===== config.mk =====
export PLATFORM = ihp-sg13g2
export DESIGN_NAME = cus19_muldiv_unit_flat
export DESIGN_NICKNAME = d
export VERILOG_FILES = /design/src/rtl/cus19_muldiv_pkg.sv /design/src/rtl/cus19_muldiv_if.sv /design/src/rtl/cus19_muldiv_signfix.sv /design/src/rtl/cus19_muldiv_unit.sv /design/src/flat_wrapper.sv
export SDC_FILE = /design/constraint.sdc
export NUM_CORES = 1
export LEC_CHECK = 0
export BUFFER_PORTS_ARGS = -buffer_cell sg13g2_buf_2
export CORE_MARGIN = 22
export CORE_UTILIZATION = 54
export DETAILED_ROUTE_END_ITERATION = 10
export GPL_TIMING_DRIVEN = 1
export PLACE_DENSITY = 0.82
export SYNTH_ARGS = -nofsm -noshare
export SYNTH_HDL_FRONTEND = slang
export SYNTH_HIERARCHICAL = 1
export SYNTH_SLANG_ARGS = --single-unit
export TNS_END_PERCENT = 10

===== constraint.sdc =====
create_clock -name clk_in -period 1.5 [get_ports clk_in]
set_clock_uncertainty 0.05 [all_clocks]
set_input_delay 0.3 -clock clk_in [delete_from_list [all_inputs] [get_ports clk_in]]
set_output_delay 0.3 -clock clk_in [all_outputs]
set_load 0.01 [all_outputs]

===== src/rtl/cus19_muldiv_pkg.sv =====
// Shared definitions for the cus19 multiply/divide unit: op codes, FSM encoding and
// result constants for the default 8-bit configuration.
package cus19_muldiv_pkg;

   typedef enum logic [1:0] {
      OpMulu = 2'b00,
      OpMuls = 2'b01,
      OpDivu = 2'b10,
      OpDivs = 2'b11
   } op_e;

   localparam logic [1:0] StIdle  = 2'd0;
   localparam logic [1:0] StCalc  = 2'd1;
   localparam logic [1:0] StFixup = 2'd2;
   localparam logic [1:0] StWb    = 2'd3;

   localparam int unsigned DefDataWidth = 8;
   localparam int unsigned CalcCycles   = DefDataWidth;
   localparam logic [DefDataWidth-1:0] DivZeroQuo = '1;

   function automatic logic is_div(op_e op);
      return op[1];
   endfunction

   function automatic logic is_signed(op_e op);
      return op[0];
   endfunction

endpackage


===== src/rtl/cus19_muldiv_if.sv =====
// Issue / write-back bundle between decode, the muldiv unit and the register file.
interface cus19_muldiv_if #(
   parameter int unsigned Data_Width     = 8,
   parameter int unsigned Reg_Addr_Width = 4
);
   logic                        start_in;
   logic [1:0]                  op_in;
   logic [Data_Width-1:0]       rs1_in;
   logic [Data_Width-1:0]       rs2_in;
   logic [Reg_Addr_Width-1:0]   rd_addr_in;
   logic                        flush_in;
   logic                        busy_out;
   logic                        done_out;
   logic                        wr_en_out;
   logic [Reg_Addr_Width-1:0]   wr_addr_out;
   logic [2*Data_Width-1:0]     wr_data_out;
   logic                        div_zero_out;

   modport master (
      output start_in, op_in, rs1_in, rs2_in, rd_addr_in, flush_in,
      input  busy_out, done_out, wr_en_out, wr_addr_out, wr_data_out, div_zero_out
   );

   modport slave (
      input  start_in, op_in, rs1_in, rs2_in, rd_addr_in, flush_in,
      output busy_out, done_out, wr_en_out, wr_addr_out, wr_data_out, div_zero_out
   );
endinterface


===== src/rtl/cus19_muldiv_signfix.sv =====
// Combinational sign handling: operand magnitudes (operand side) or negation of
// product / quotient / remainder (result side). Unsigned ops pass straight through.
module cus19_muldiv_signfix
   import cus19_muldiv_pkg::*;
#(
   parameter int unsigned Data_Width  = 8,
   parameter bit          Result_Side = 1'b0
) (
   input  op_e                   op,
   input  logic                  sign_a,
   input  logic                  sign_b,
   input  logic [Data_Width-1:0] lo,
   input  logic [Data_Width-1:0] hi,
   output logic [Data_Width-1:0] lo_fixed,
   output logic [Data_Width-1:0] hi_fixed
);

   logic [2*Data_Width-1:0] pair_neg;

   assign pair_neg = -{hi, lo};

   always_comb begin
      lo_fixed = lo;
      hi_fixed = hi;
      if (is_signed(op)) begin
         if (!Result_Side) begin
            // lo carries rs1, hi carries rs2
            if (sign_a) lo_fixed = -lo;
            if (sign_b) hi_fixed = -hi;
         end else if (is_div(op)) begin
            // quotient truncates toward zero, remainder follows the dividend
            if (sign_a ^ sign_b) lo_fixed = -lo;
            if (sign_a)          hi_fixed = -hi;
         end else if (sign_a ^ sign_b) begin
            {hi_fixed, lo_fixed} = pair_neg;
         end
      end
   end

endmodule


===== src/rtl/cus19_muldiv_unit.sv =====
// Iterative multiply / restoring divide unit feeding a register-pair write port.
// Optional: define CUS19_MULDIV_EARLY_OUT_EN for single-cycle trivial results.
module cus19_muldiv_unit
   import cus19_muldiv_pkg::*;
#(
   parameter int unsigned Data_Width     = 8,
   parameter int unsigned Reg_Addr_Width = 4
) (
   input logic         clk_in,
   input logic         rst_in,
   cus19_muldiv_if.slave bus
);

   localparam int unsigned W         = Data_Width;
   localparam int unsigned Cnt_Width = $clog2(W);
   localparam logic [Cnt_Width-1:0] Cnt_Init = Cnt_Width'(W - 1);

   logic [1:0]                state_q, state_d;
   op_e                       op_q;
   logic                      sign_a_q, sign_b_q;
   logic [W-1:0]              hi_q, lo_q, b_q;
   logic [Cnt_Width-1:0]      cnt_q;
   logic [Reg_Addr_Width-1:0] rd_q, wr_addr_q;
   logic [2*W-1:0]            result_q;
   logic                      div_zero_q;

   op_e          op_new;
   logic         start_ok, enter_wb;
   logic [W-1:0] a_mag, b_mag, fix_lo, fix_hi;
   logic         direct_wb, direct_dz;
   logic [2*W-1:0] direct_data;
   logic [W:0]   mul_sum, div_shift, div_diff;
   logic         div_ge;

   assign op_new   = op_e'(bus.op_in);
   assign start_ok = (state_q == StIdle) && bus.start_in && !bus.flush_in;
   assign enter_wb = (state_d == StWb) && (state_q != StWb);

   cus19_muldiv_signfix #(
      .Data_Width  (W),
      .Result_Side (1'b0)
   ) u_operand_fix (
      .op       (op_new),
      .sign_a   (bus.rs1_in[W-1]),
      .sign_b   (bus.rs2_in[W-1]),
      .lo       (bus.rs1_in),
      .hi       (bus.rs2_in),
      .lo_fixed (a_mag),
      .hi_fixed (b_mag)
   );

   cus19_muldiv_signfix #(
      .Data_Width  (W),
      .Result_Side (1'b1)
   ) u_result_fix (
      .op       (op_q),
      .sign_a   (sign_a_q),
      .sign_b   (sign_b_q),
      .lo       (lo_q),
      .hi       (hi_q),
      .lo_fixed (fix_lo),
      .hi_fixed (fix_hi)
   );

   // Ops resolved at issue time, skipping CALC/FIXUP entirely
   always_comb begin
      direct_wb   = 1'b0;
      direct_dz   = 1'b0;
      direct_data = '0;
      if (is_div(op_new) && (bus.rs2_in == '0)) begin
         direct_wb   = 1'b1;
         direct_dz   = 1'b1;
         direct_data = {bus.rs1_in, {W{1'b1}}};
      end
`ifdef CUS19_MULDIV_EARLY_OUT_EN
      else if (!is_div(op_new) && ((bus.rs1_in == '0) || (bus.rs2_in == '0))) begin
         direct_wb   = 1'b1;
         direct_data = '0;
      end else if (is_div(op_new) && (a_mag < b_mag)) begin
         // also covers a zero dividend
         direct_wb   = 1'b1;
         direct_data = {bus.rs1_in, {W{1'b0}}};
      end
`endif
   end

   // lo_q holds multiplier (MUL) or dividend/quotient (DIV); hi_q the running high half
   assign mul_sum   = {1'b0, hi_q} + (lo_q[0] ? {1'b0, b_q} : {(W+1){1'b0}});
   assign div_shift = {hi_q, lo_q[W-1]};
   assign div_ge    = div_shift >= {1'b0, b_q};
   assign div_diff  = div_shift - {1'b0, b_q};

   always_comb begin
      state_d = state_q;
      case (state_q)
         StIdle:  if (start_ok) state_d = direct_wb ? StWb : StCalc;
         StCalc:  begin
            if (bus.flush_in)        state_d = StIdle;
            else if (cnt_q == '0)    state_d = StFixup;
         end
         StFixup: state_d = bus.flush_in ? StIdle : StWb;
         StWb:    state_d = StIdle;
         default: state_d = StIdle;
      endcase
   end

   always_ff @(posedge clk_in or posedge rst_in) begin
      if (rst_in) begin
         state_q    <= StIdle;
         op_q       <= OpMulu;
         sign_a_q   <= 1'b0;
         sign_b_q   <= 1'b0;
         hi_q       <= '0;
         lo_q       <= '0;
         b_q        <= '0;
         cnt_q      <= '0;
         rd_q       <= '0;
         wr_addr_q  <= '0;
         result_q   <= '0;
         div_zero_q <= 1'b0;
      end else begin
         state_q <= state_d;
         case (state_q)
            StIdle: begin
               if (start_ok) begin
                  op_q       <= op_new;
                  sign_a_q   <= bus.rs1_in[W-1];
                  sign_b_q   <= bus.rs2_in[W-1];
                  lo_q       <= a_mag;
                  hi_q       <= '0;
                  b_q        <= b_mag;
                  cnt_q      <= Cnt_Init;
                  rd_q       <= bus.rd_addr_in;
                  div_zero_q <= direct_dz;
               end
               if (enter_wb) begin
                  result_q  <= direct_data;
                  wr_addr_q <= bus.rd_addr_in;
               end
            end
            StCalc: begin
               cnt_q <= cnt_q - 1'b1;
               if (is_div(op_q)) begin
                  hi_q <= div_ge ? div_diff[W-1:0] : div_shift[W-1:0];
                  lo_q <= {lo_q[W-2:0], div_ge};
               end else begin
                  hi_q <= mul_sum[W:1];
                  lo_q <= {mul_sum[0], lo_q[W-1:1]};
               end
            end
            StFixup: begin
               if (enter_wb) begin
                  result_q  <= {fix_hi, fix_lo};
                  wr_addr_q <= rd_q;
               end
            end
            default: ;
         endcase
      end
   end

   assign bus.busy_out     = (state_q != StIdle);
   assign bus.wr_en_out    = (state_q == StWb);
   assign bus.done_out     = (state_q == StWb);
   assign bus.div_zero_out = (state_q == StWb) && div_zero_q;
   assign bus.wr_addr_out  = wr_addr_q;
   assign bus.wr_data_out  = result_q;

endmodule

===== src/flat_wrapper.sv =====
// flat-port wrapper written by rule: the top's interface ports become plain ports
module cus19_muldiv_unit_flat import cus19_muldiv_pkg::*;
#(
   parameter int unsigned Data_Width     = 8,
   parameter int unsigned Reg_Addr_Width = 4
)
  (clk_in, rst_in, bus_start_in, bus_op_in, bus_rs1_in, bus_rs2_in, bus_rd_addr_in, bus_flush_in, bus_busy_out, bus_done_out, bus_wr_en_out, bus_wr_addr_out, bus_wr_data_out, bus_div_zero_out);
  cus19_muldiv_if #(.Data_Width(Data_Width), .Reg_Addr_Width(Reg_Addr_Width)) bus_i ();
  input logic clk_in;
  input logic rst_in;
  input wire logic [$bits(bus_i.start_in)-1:0] bus_start_in;
  input wire logic [$bits(bus_i.op_in)-1:0] bus_op_in;
  input wire logic [$bits(bus_i.rs1_in)-1:0] bus_rs1_in;
  input wire logic [$bits(bus_i.rs2_in)-1:0] bus_rs2_in;
  input wire logic [$bits(bus_i.rd_addr_in)-1:0] bus_rd_addr_in;
  input wire logic [$bits(bus_i.flush_in)-1:0] bus_flush_in;
  output wire logic [$bits(bus_i.busy_out)-1:0] bus_busy_out;
  output wire logic [$bits(bus_i.done_out)-1:0] bus_done_out;
  output wire logic [$bits(bus_i.wr_en_out)-1:0] bus_wr_en_out;
  output wire logic [$bits(bus_i.wr_addr_out)-1:0] bus_wr_addr_out;
  output wire logic [$bits(bus_i.wr_data_out)-1:0] bus_wr_data_out;
  output wire logic [$bits(bus_i.div_zero_out)-1:0] bus_div_zero_out;
  assign bus_i.start_in = bus_start_in;
  assign bus_i.op_in = bus_op_in;
  assign bus_i.rs1_in = bus_rs1_in;
  assign bus_i.rs2_in = bus_rs2_in;
  assign bus_i.rd_addr_in = bus_rd_addr_in;
  assign bus_i.flush_in = bus_flush_in;
  assign bus_busy_out = bus_i.busy_out;
  assign bus_done_out = bus_i.done_out;
  assign bus_wr_en_out = bus_i.wr_en_out;
  assign bus_wr_addr_out = bus_i.wr_addr_out;
  assign bus_wr_data_out = bus_i.wr_data_out;
  assign bus_div_zero_out = bus_i.div_zero_out;
  cus19_muldiv_unit #(.Data_Width(Data_Width), .Reg_Addr_Width(Reg_Addr_Width)) u_core (.clk_in(clk_in), .rst_in(rst_in), .bus(bus_i));
endmodule

===== ihp-sg13g2_excerpts/config.mk =====
# Excerpt of ihp-sg13g2/config.mk
# A value set with ?= is a default, which the design's own settings replace.
export DONT_USE_CELLS += \
sg13g2_lgcp_1 \
sg13g2_sighold \
sg13g2_slgcp_1 \
sg13g2_dfrbp_2
export MIN_ROUTING_LAYER    ?= Metal2
export MAX_ROUTING_LAYER    ?= Metal5

===== ihp-sg13g2_excerpts/tech.lef =====
# Excerpt of ihp-sg13g2/lef/sg13g2_tech.lef
LAYER Metal1
  TYPE ROUTING ;
  DIRECTION HORIZONTAL ;
  PITCH 0.42 ;
  WIDTH 0.16 ;
END Metal1
LAYER Metal2
  TYPE ROUTING ;
  DIRECTION VERTICAL ;
  PITCH 0.48 ;
  WIDTH 0.20 ;
END Metal2
LAYER Metal3
  TYPE ROUTING ;
  DIRECTION HORIZONTAL ;
  PITCH 0.42 ;
  WIDTH 0.20 ;
END Metal3
LAYER Metal4
  TYPE ROUTING ;
  DIRECTION VERTICAL ;
  PITCH 0.48 ;
  WIDTH 0.20 ;
END Metal4
LAYER Metal5
  TYPE ROUTING ;
  DIRECTION HORIZONTAL ;
  PITCH 0.42 ;
  WIDTH 0.20 ;
END Metal5
# Excerpt of ihp-sg13g2/lef/sg13g2_stdcell.lef
SITE CoreSite
  CLASS CORE ;
  SIZE 0.48 BY 3.78 ;
END CoreSite

===== ihp-sg13g2_excerpts/setRC.tcl =====
# Excerpt of ihp-sg13g2/setRC.tcl
# kohm/um and pF/um, for estimates until the routed wires are extracted.
set_layer_rc -layer Metal2 -resistance 2.53519E-03 -capacitance 1.69121E-04
set_layer_rc -layer Metal3 -resistance 1.54329E-03 -capacitance 1.82832E-04
set_layer_rc -layer Metal4 -resistance 6.31424E-04 -capacitance 1.66454E-04
set_layer_rc -layer Metal5 -resistance 6.84051E-04 -capacitance 8.57431E-05
set_wire_rc -signal -resistance 2.07259E-03 -capacitance 1.73072E-04
set_wire_rc -clock -resistance 2.48603E-03 -capacitance 1.44812E-04

===== ihp-sg13g2_excerpts/cells.lib =====
/* An excerpt, not the whole library; the values are those that the flow read. Cells: for some kinds
   of gate, the type with the most total area after synthesis. It also covers part of the worst
   setup path after layout. Some of that path's arcs have their delay table, with only the index
   points near the path's slews and loads. The other tables are samples, cut to their first index
   points. Everything else is left out. */
/* ihp-sg13g2/lib/sg13g2_stdcell_typ_1p20V_25C.lib */
library (sg13g2_stdcell_typ_1p20V_25C) {
  delay_model : table_lookup;
  capacitive_load_unit (1,pf);
  leakage_power_unit : "1pW";
  time_unit : "1ns";
  voltage_unit : "1V";
  nom_temperature : 25;
  nom_voltage : 1.2;
  operating_conditions (sg13g2_stdcell_typ_1p20V_25C) {
    process : 1;
    temperature : 25;
    voltage : 1.2;
  }
  lu_table_template (TIMING_DELAY_7x7ds1) {
    variable_1 : input_net_transition;
    variable_2 : total_output_net_capacitance;
  }
  power_lut_template (passive_POWER_7x1ds1) {
    variable_1 : input_transition_time;
  }
  cell (sg13g2_a21oi_1) {
    area : 9.072;
    cell_leakage_power : 114.477;
    pin (Y) {
      direction : "output";
      function : "!((A1*A2)+B1)";
    }
    pin (A1) {
      direction : "input";
      capacitance : 0.00301392;
      rise_capacitance : 0.00298592;
      fall_capacitance : 0.00304192;
    }
    pin (A2) {
      direction : "input";
      capacitance : 0.00304949;
      rise_capacitance : 0.00309582;
      fall_capacitance : 0.00300316;
    }
    pin (B1) {
      direction : "input";
      capacitance : 0.00287829;
      rise_capacitance : 0.0029488;
      fall_capacitance : 0.00280779;
    }
  }
  cell (sg13g2_and3_1) {
    area : 12.7008;
    pin (X) {
      direction : "output";
      function : "(A*B*C)";
      timing () {
        related_pin : "C";
        timing_sense : positive_unate;
        timing_type : combinational;
        cell_fall (TIMING_DELAY_7x7ds1) {
          index_1 ("0.0966, 0.174, 0.3294");
          index_2 ("0.001, 0.0234");
          values ( \
            "0.107598, 0.167", \
            "0.133672, 0.194448", \
            "0.171955, 0.236009" \
          );
        }
      }
    }
    pin (A) {
      direction : "input";
      capacitance : 0.00253572;
      rise_capacitance : 0.0025286;
      fall_capacitance : 0.00254283;
    }
    pin (B) {
      direction : "input";
      capacitance : 0.00251441;
      rise_capacitance : 0.00255653;
      fall_capacitance : 0.00247229;
    }
    pin (C) {
      direction : "input";
      capacitance : 0.00252248;
      rise_capacitance : 0.00257661;
      fall_capacitance : 0.00246835;
    }
  }
  cell (sg13g2_buf_2) {
    area : 9.072;
    pin (X) {
      direction : "output";
      function : "A";
      timing () {
        related_pin : "A";
        timing_sense : positive_unate;
        timing_type : combinational;
        cell_rise (TIMING_DELAY_7x7ds1) {
          index_1 ("0.0966, 0.174");
          index_2 ("0.001, 0.0468, 0.078");
          values ( \
            "0.0935084, 0.164723, 0.20844", \
            "0.117733, 0.190429, 0.234213" \
          );
        }
      }
    }
    pin (A) {
      direction : "input";
      capacitance : 0.00261926;
      rise_capacitance : 0.002663;
      fall_capacitance : 0.00257552;
    }
  }
  cell (sg13g2_dfrbpq_1) {
    area : 48.9888;
    cell_leakage_power : 510.516;
    pin (Q) {
      direction : "output";
      function : "IQ";
      timing () {
        related_pin : "CLK";
        timing_sense : non_unate;
        timing_type : rising_edge;
        cell_fall (TIMING_DELAY_7x7ds1) {
          index_1 ("0.0186, 0.0966");
          index_2 ("0.001, 0.0234");
          values ( \
            "0.154285, 0.209118", \
            "0.191894, 0.246853" \
          );
        }
      }
    }
    pin (CLK) {
      direction : "input";
      capacitance : 0.00276968;
      rise_capacitance : 0.00296935;
      fall_capacitance : 0.00253673;
      internal_power () {
        rise_power (passive_POWER_7x1ds1) {
          index_1 ("0.0186, 0.0966");
          values ( \
            "0.0110468, 0.0106605" \
          );
        }
      }
    }
    pin (D) {
      direction : "input";
      capacitance : 0.00141962;
      rise_capacitance : 0.00140953;
      fall_capacitance : 0.00142972;
    }
    pin (RESET_B) {
      direction : "input";
      capacitance : 0.00508666;
      rise_capacitance : 0.00509659;
      fall_capacitance : 0.00507838;
    }
    ff (IQ,IQN) {
      clear : "RESET_B'";
      clocked_on : "CLK";
      next_state : "D";
    }
  }
  cell (sg13g2_nand2b_2) {
    area : 14.5152;
    pin (Y) {
      direction : "output";
      function : "!(!A_N*B)";
      timing () {
        related_pin : "A_N";
        timing_sense : positive_unate;
        timing_type : combinational;
        cell_fall (TIMING_DELAY_7x7ds1) {
          index_1 ("0.0186, 0.0966");
          index_2 ("0.001, 0.0468");
          values ( \
            "0.0842136, 0.188233", \
            "0.122387, 0.226631" \
          );
        }
      }
    }
    pin (A_N) {
      direction : "input";
      capacitance : 0.00219968;
      rise_capacitance : 0.00223209;
      fall_capacitance : 0.00216728;
    }
    pin (B) {
      direction : "input";
      capacitance : 0.00561566;
      rise_capacitance : 0.00570838;
      fall_capacitance : 0.00552294;
    }
  }
  cell (sg13g2_nor2_1) {
    area : 7.2576;
    cell_leakage_power : 82.9235;
    pin (Y) {
      direction : "output";
      function : "!(A+B)";
    }
    pin (A) {
      direction : "input";
      capacitance : 0.00304068;
      rise_capacitance : 0.00301218;
      fall_capacitance : 0.00306918;
    }
    pin (B) {
      direction : "input";
      capacitance : 0.00291906;
      rise_capacitance : 0.00299277;
      fall_capacitance : 0.00284534;
    }
  }
  cell (sg13g2_xnor2_1) {
    area : 14.5152;
    cell_leakage_power : 194.767;
    pin (Y) {
      direction : "output";
      function : "!(A^B)";
    }
    pin (A) {
      direction : "input";
      capacitance : 0.00562179;
      rise_capacitance : 0.00565498;
      fall_capacitance : 0.0055886;
    }
    pin (B) {
      direction : "input";
      capacitance : 0.00508831;
      rise_capacitance : 0.00510961;
      fall_capacitance : 0.00506701;
    }
  }
}

# Yosys cells after proc, flatten, opt, wreduce, memory -nomap -nowiden
# Cells that the tools add are included.
classes:
  addsub: 8
  order_cmp: 1
  eq_ne: 8
  muxes: 36
  n_bitwise: 1
  n_reduce_logical: 15
ops:
  columns: ["operator", "n"]
  rows:
  - ["$mux W8", 18]
  - ["$mux W16", 3]
  - ["$neg A8 Y8", 4]
  - ["$pmux W16 S2", 1]
  - ["$pmux W8 S2", 2]
  - ["$neg A16 Y16", 1]
  - ["$mux W2", 5]
  - ["$add A8 B8 Y9", 1]
  - ["$ge A9 B8 Y1", 1]
  - ["$logic_not A8 Y1", 1]
  - ["$mux W4", 2]
  - ["$pmux W2 S4", 1]
  - ["$pmux W4 S2", 1]
  - ["$sub A8 B8 Y8", 1]
  - ["$eq A2 B2 Y1 const B", 3]
  - ["$ne A2 B1 Y1 const B", 3]
  - ["$pmux W3 S2", 1]
  - ["$reduce_bool A2 Y1", 3]
  - ["$logic_and A1 B1 Y1", 5]
  - ["$reduce_and A2 Y1", 2]
  - ["$logic_not A3 Y1", 1]
  - ["$mux W3", 1]
  - ["$reduce_and A3 Y1", 1]
  - ["$sub A3 B1 Y3 const B", 1]
  - ["other kinds (6)", 6]
totals:
  regBits: 58
  input_bits: 26
  output_inout_bits: 24
  elab_cells: 81

# Longest topological paths before layout
depth:
  word_depth: 10
  depth_mapped: 10
  ltp_nobuf: 8

# By module
# The synthesis kept the hierarchy.
by_module_without_submodules:
  columns: ["module", "n_inst", "cells_each", "area_each_um2", "seq_area_each_um2"]
  rows:
  - ["cus19_muldiv_unit", 1, 411, 6286.3, 2841.4]
  - ["cus19_muldiv_signfix at u_core.u_result_fix", 1, 60, 626.0, 0.0]
  - ["cus19_muldiv_signfix at u_core.u_operand_fix", 1, 44, 466.3, 0.0]

# Worst setup path before layout
# OpenSTA, ideal clock, no wires.
synth_timing:
  kind: "register -> register"
  from: "reg u_core.lo_q[7]"
  to: "reg u_core.hi_q[4]"
  setup_ns: 0.124
  t_arrival_ns: 1.346
  required_ns: 1.326
  path_slack_ns: -0.020
  stages_incl_launch_ff: 9
  path_buffers: 0
  synth_period_minus_slack_ns: 1.520
  cell_sequence: "dfrbpq_1 > nand2b_2 > a221oi_1 > nor3_1 > nor4_2 > o21ai_1 > nand3_1 > and3_1 > or4_1"
synth_between:
  elab_chain_cells: 4
  elab_cells_between_ends: 5
  cone_classes: "add/sub: 1; order compare: 1; mux: 3"
synth_rtl:
  columns: ["item", "line", "source"]
  rows:
  - ["from (decl)", "cus19_muldiv_unit.sv:21", "logic [W-1:0] hi_q, lo_q, b_q;"]
  - ["from (signal assigned)", "cus19_muldiv_unit.sv:129", "lo_q <= a_mag;"]
  - ["from (signal assigned)", "cus19_muldiv_unit.sv:145", "lo_q <= {lo_q[W-2:0], div_ge};"]
  - ["from (signal assigned)", "cus19_muldiv_unit.sv:148", "lo_q <= {mul_sum[0], lo_q[W-1:1]};"]
  - ["$sub A8 B8 Y8 / $ge A9 B8 Y1 (equally long branches)", "cus19_muldiv_unit.sv:91, cus19_muldiv_unit.sv:90", null]
  - ["$mux W8 (*)", "cus19_muldiv_unit.sv:144", "hi_q <= div_ge ? div_diff[W-1:0] : div_shift[W-1:0];"]
  - ["$mux W8 (*)", "cus19_muldiv_unit.sv:143", "if (is_div(op_q)) begin"]
  - ["$pmux W8 S2 (*)", "cus19_muldiv_unit.sv:123", "case (state_q)"]
  - ["to (signal assigned)", "cus19_muldiv_unit.sv:144", null]
  - ["to (signal assigned)", "cus19_muldiv_unit.sv:147", "hi_q <= mul_sum[W:1];"]
  - ["to (decl)", "cus19_muldiv_unit.sv:21", null]
# Mark *: on every way between the ends. The rest lies on a longest branch, timed or not.
# A chain may end at the register's enable or synchronous reset.

# Worst setup path after layout
# Ends and elaborated chain as after synthesis.

# Cells and area after synthesis, for the excerpt's cell types
synth_cell_usage:
  columns: ["cell", "n", "area_um2"]
  rows:
  - ["dfrbpq_1", 58, 2841.4]
  - ["a21oi_1", 63, 571.5]
  - ["nor2_1", 55, 399.2]
  - ["xnor2_1", 27, 391.9]
  - ["nand2b_2", 2, 29.0]
  - ["and3_1", 1, 12.7]
  - ["buf_2", 1, 9.1]
  - ["other types (29)", 308, 3123.8]
  - ["all cells", 515, 7378.5]

# Slew, load and delay along the final worst setup path
# With extracted wires. A load is pins plus wire; the timer also models wire resistance, so a delay can differ from the table's value at that load.
layout_launch:
  kind: "register -> register"
  launch_clock_arrival_ns: 0.3328
layout_path_arcs:
  columns: ["cell", "arc", "edge_in_out", "wire_delay_in_ns", "input_transition_ns", "fanout", "output_load_pF", "arc_delay_ns", "t_out_ns"]
  rows:
  - ["dfrbpq_1", "CLK -> Q", "rise -> fall", 0.0000, 0.0340, 3, 0.0121, 0.1889, 0.5217]
  - ["nand2b_2", "A_N -> Y", "fall -> fall", 0.0000, 0.0454, 2, 0.0100, 0.1177, 0.6394]
  - ["a221oi_1", "B1 -> Y", "fall -> rise", 0.0001, 0.0464, 1, 0.0055, 0.1456, 0.7852]
  - ["buf_2", "A -> X", "rise -> rise", 0.0001, 0.1356, 3, 0.0195, 0.1346, 0.9199]
  - ["buf_1", "A -> X", "rise -> rise", 0.0003, 0.0530, 1, 0.0037, 0.0722, 0.9924]
  - ["nor3_1", "C -> Y", "rise -> fall", 0.0000, 0.0261, 2, 0.0105, 0.0481, 1.0405]
  - ["o21ai_1", "A1 -> Y", "fall -> rise", 0.0000, 0.0579, 1, 0.0078, 0.1292, 1.1698]
  - ["xor2_1", "B -> X", "rise -> rise", 0.0001, 0.1106, 1, 0.0054, 0.1354, 1.3053]
  - ["nand3_1", "C -> Y", "rise -> fall", 0.0000, 0.0806, 2, 0.0087, 0.1258, 1.4311]
  - ["and3_1", "C -> X", "fall -> fall", 0.0001, 0.1117, 1, 0.0056, 0.1249, 1.5561]
  - ["or4_1", "C -> X", "fall -> fall", 0.0000, 0.0309, 1, 0.0024, 0.1758, 1.7320]
layout_path_end:
  t_arrival_ns: 1.7320
  required_ns: 1.6640
  path_slack_ns: -0.0681

==> out/summary.md <==
The run finished, with violations left. The checks that failed: max-fanout violations, negative setup slack. The sort of element at the end of the critical path was a flip-flop.

Setup repair after global routing could not meet its margin everywhere. The logs give 0 for the initial antenna violation count and 5 for the length of the first detailed-routing pass in iterations. The top cell family by delay on the critical path was simple AND/OR/NAND/NOR gates. The hold violation total from the final report came out at 0. In the post-synthesis netlist, the biggest area contributors are sg13g2_dfrbpq_1, sg13g2_a21oi_1, sg13g2_nor2_1, sg13g2_xnor2_1, sg13g2_o21ai_1. TritonCTS built the clock tree.

For the worst setup path, the data required time is 1660 ps. Excluding fillers, the count of instances in the completed layout stands at 660. For this run, the number of Yosys warnings is 6.

The prevailing post-synth register cell is sg13g2_dfrbpq_1. The minimum setup slack after placement was -151 ps. The antenna diode count is 0. The x dimension of the die was 161 um; the relative slew slack was 0.873. Once detailed placement completed, the half-perimeter wirelength came to 12900 um.

The run gives 0.385 as the portion of the post-synthesis area used by sequential elements. The critical path is of the flip-flop to flip-flop type. The share of final-layout standard cells stronger than drive strength 1 was 0.173; the violation count after the first detailed-routing iteration was 309. The total global-route track usage was 0.0890; the overall routed net length was 16800 um.

Setup violations remaining at the end of the flow were counted as 6. The path class of the tightest hold or removal check is input pin to flip-flop. The total cell area at the placement stage was 0.00833 sq mm; the transition at the pin with the smallest max-transition slack was 318 ps.

The utilization after layout came out at 0.675. In this design, the stage delay of the slowest critical-path cell is 190 ps. The routed design uses 7010 um of Metal3 wire. The synthesized design contains 58 register bits. The number of clock sinks is 58. The number of levels the H-tree was split into was 4; the overall die height was 161 um. The final period demand of the worst path is 1570 ps. Routability-driven placement finished with a final weighted congestion of 0.542.

Portion of synthesized cell area occupied by the leading cell type: 0.385. For the leakage power of the design, the log shows 334 nW. The number of vias per cell after detailed routing is 6.47.

After floorplanning, the core was divided into 30 placement rows. The cell type with the largest total area after synthesis was sg13g2_dfrbpq_1. The number of buffers and inverters on the critical path is 2. The via count of the routed design came out at 4269. STA classifies the critical path startpoint as a flip-flop. After detailed placement, the design holds a cell count of 625. In this run the worst path has a maximum fanout of 3.

The mean area per synthesized cell was 14.3 sq um. The most numerous cell in the Yosys netlist was sg13g2_a21oi_1. After technology mapping, the gate count stands at 515. The critical path runs through a total of 10 cells. The max capacitance violation total came out at 0.

Summed over all nets, wire length on Metal4 after detailed routing comes to 1120 um. At the later pin of the worst-skew pair, clock insertion delay measures 330 ps. Traced cell by cell, the critical path runs through nand2b_2 -> a221oi_1 -> buf_2 -> buf_1 -> nor3_1 -> o21ai_1 -> xor2_1 -> nand3_1 -> and3_1 -> or4_1.

Counting every net in the synthesized netlist gives 541. With fillers left out, the area of the finished cells amounts to 0.00892 sq mm. The highest clock rate came out at 0.638 GHz. Among all stages on the critical path, the largest delay is contributed by sg13g2_dfrbpq_1. The mapped netlist covers 0.00738 sq mm. For the core area, the log shows 0.0132 sq mm.

Dividing total power by cell area gives a power density of 792 mW/mm^2. The cell depth of the worst min-delay path was 2. The commonest cells after synthesis are sg13g2_a21oi_1, sg13g2_dfrbpq_1, sg13g2_nor2_1. The die area was 0.0259 sq mm.

50 I/O pins were placed. Data on the critical path arrives at its endpoint at 1730 ps. The run gives 26500 um as the first-pass GRT wire length. The clock passes through at most 2 buffers. Counting cells, the worst reg-to-reg path comes to 10. Max-slew violation total from the final report: 0. The logs give 4158 for the via count of the first global-routing pass and 11100 uV for the peak ir drop on the vdd network. For the total DRC errors in the routed layout, the log shows 0. The length of routed wiring on Metal2 was 8600 um; the number of nets in the layout was 682. The detail route stage leaves a number of antenna-violating nets equal to 0. Buffers placed on the I/O ports in this run total 49. For this run the aggregate overflow at the end of global routing stands at 0.

The final worst setup slack is -68.1 ps. The largest net degree at the start of global routing is 17. Dividing the detail-routed wire length by the instance count gives 25.5 um. Clock tree root driver cell: sg13g2_buf_4. The number of clock buffers added by TritonCTS is 17.

The initial core utilization came out at 0.558. The clock transition at the register clock pins on the worst setup and hold paths after CTS is 30 ps. The number of max-fanout violations in the final report is 1. The number of distinct library cells after synthesis was 36; the final cycle utilization of the critical path was 1.05. On the final layout, the worst hold slack is 72.3 ps.

Tap insertion was completed with 0 tapcells. Area overhead of the layout relative to synthesis: 20.9%.
-- registers in the layout, indices dropped and copies added (netlist names) --
| name | flops |
|---|---|
| u_core/bus.wr_data_out | 16 |
| u_core/sign_b_q | 1 |
| u_core/lo_q | 8 |
| u_core/cnt_q | 3 |
| u_core/div_zero_q | 1 |
| u_core/op_q | 2 |
| u_core/rd_q | 4 |
| u_core/sign_a_q | 1 |
| u_core/bus.wr_addr_out | 4 |
| u_core/b_q | 8 |
| u_core/hi_q | 8 |
| u_core/state_q | 2 |
-- metrics by stage --
stage	TNS, ps	power (W)
global route	-1070	0.00743
finish	-272	0.00706
detailed placement	-2760	0.00560
global placement	-2450	0.00548
floorplan	-19.7	0.00474
CTS	-6.47	0.00700
-- area by class of cell --
class | instances | area, sq um
flip-flops and latches | 58 | 2850
inverters | 24 | 134
clock inverters | 6 | 32.7
repair buffers | 154 | 1310
multi-input cells | 401 | 4210
clock buffers | 17 | 392
fillers | 616 | 4300
-- cells by family (layout without fill, tap and decap cells) --
| group | after synthesis | after routing | share of synthesized area |
|---|---|---|---|
| flip-flops | 58 | 58 | 0.385 |
| AND/OR/NAND/NOR | 201 | 201 | 0.244 |
| AO/OA/AOI/OAI | 131 | 131 | 0.173 |
| multiplexers | 18 | 18 | 0.0445 |
| XOR/XNOR | 51 | 51 | 0.100 |
| buffers and inverters | 56 | 201 | 0.0539 |
-- metal layers --
layer / GRT usage / vias up / part of all wire
Metal5: 0 / - / 0.0047
Metal4: 0.00529 / 12 / 0.067
Metal3: 0.133 / 178 / 0.42
Metal2: 0.229 / 1970 / 0.51
Metal1: - / 2109 / -
-- placed cells by master (no fill, tap or decap), types with 24 or more instances in the layout --
| master | n |
|---|---|
| sg13g2_a21oi_1 | 61 |
| sg13g2_buf_1 | 82 |
| sg13g2_buf_2 | 67 |
| sg13g2_dfrbpq_1 | 55 |
| sg13g2_inv_1 | 28 |
| sg13g2_nand2_1 | 35 |
| sg13g2_nor2_1 | 54 |
| sg13g2_nor2b_1 | 24 |
| sg13g2_o21ai_1 | 40 |
| sg13g2_xnor2_1 | 27 |
| sg13g2_xor2_1 | 24 |
-- final timing paths --
| check | startpoint | endpoint | slack, ps |
|---|---|---|---|
| max in group asynchronous | rst_in | u_core/bus.wr_data_out[13] | 810 |
| max reg2reg | u_core/lo_q[7] | u_core/hi_q[4] | -70 |
| min | bus_flush_in | u_core/state_q[0] | 70 |
| min reg2reg | u_core/cnt_q[2] | u_core/cnt_q[2] | 240 |
| min in group asynchronous | rst_in | u_core/b_q[0] | 270 |
| max | u_core/lo_q[7] | u_core/hi_q[4] | -70 |
-- power breakdown --
part,internal [W],switching [W]
clock network,0.000814,0.000474
logic,0.00117,0.00147
registers,0.00284,0.000291
-- timing repair --
action                     4_1_cts  5_1_grt
gates resized for setup         10        6
pin swaps                        6        2
setup endpoints to repair        6       15
hold buffers                     0        0
setup buffers                   11        2
hold endpoints to repair         0        0
-- worst reg2reg max path: cells and delay by family, from the launching register on --
kind / cells / stage delay (ps)
buffers and inverters: 2 / 200
XOR/XNOR: 1 / 140
flip-flops: 1 / 190
AND/OR/NAND/NOR: 5 / 600
AO/OA/AOI/OAI: 2 / 280
Power figures use the tool's default switching activity.
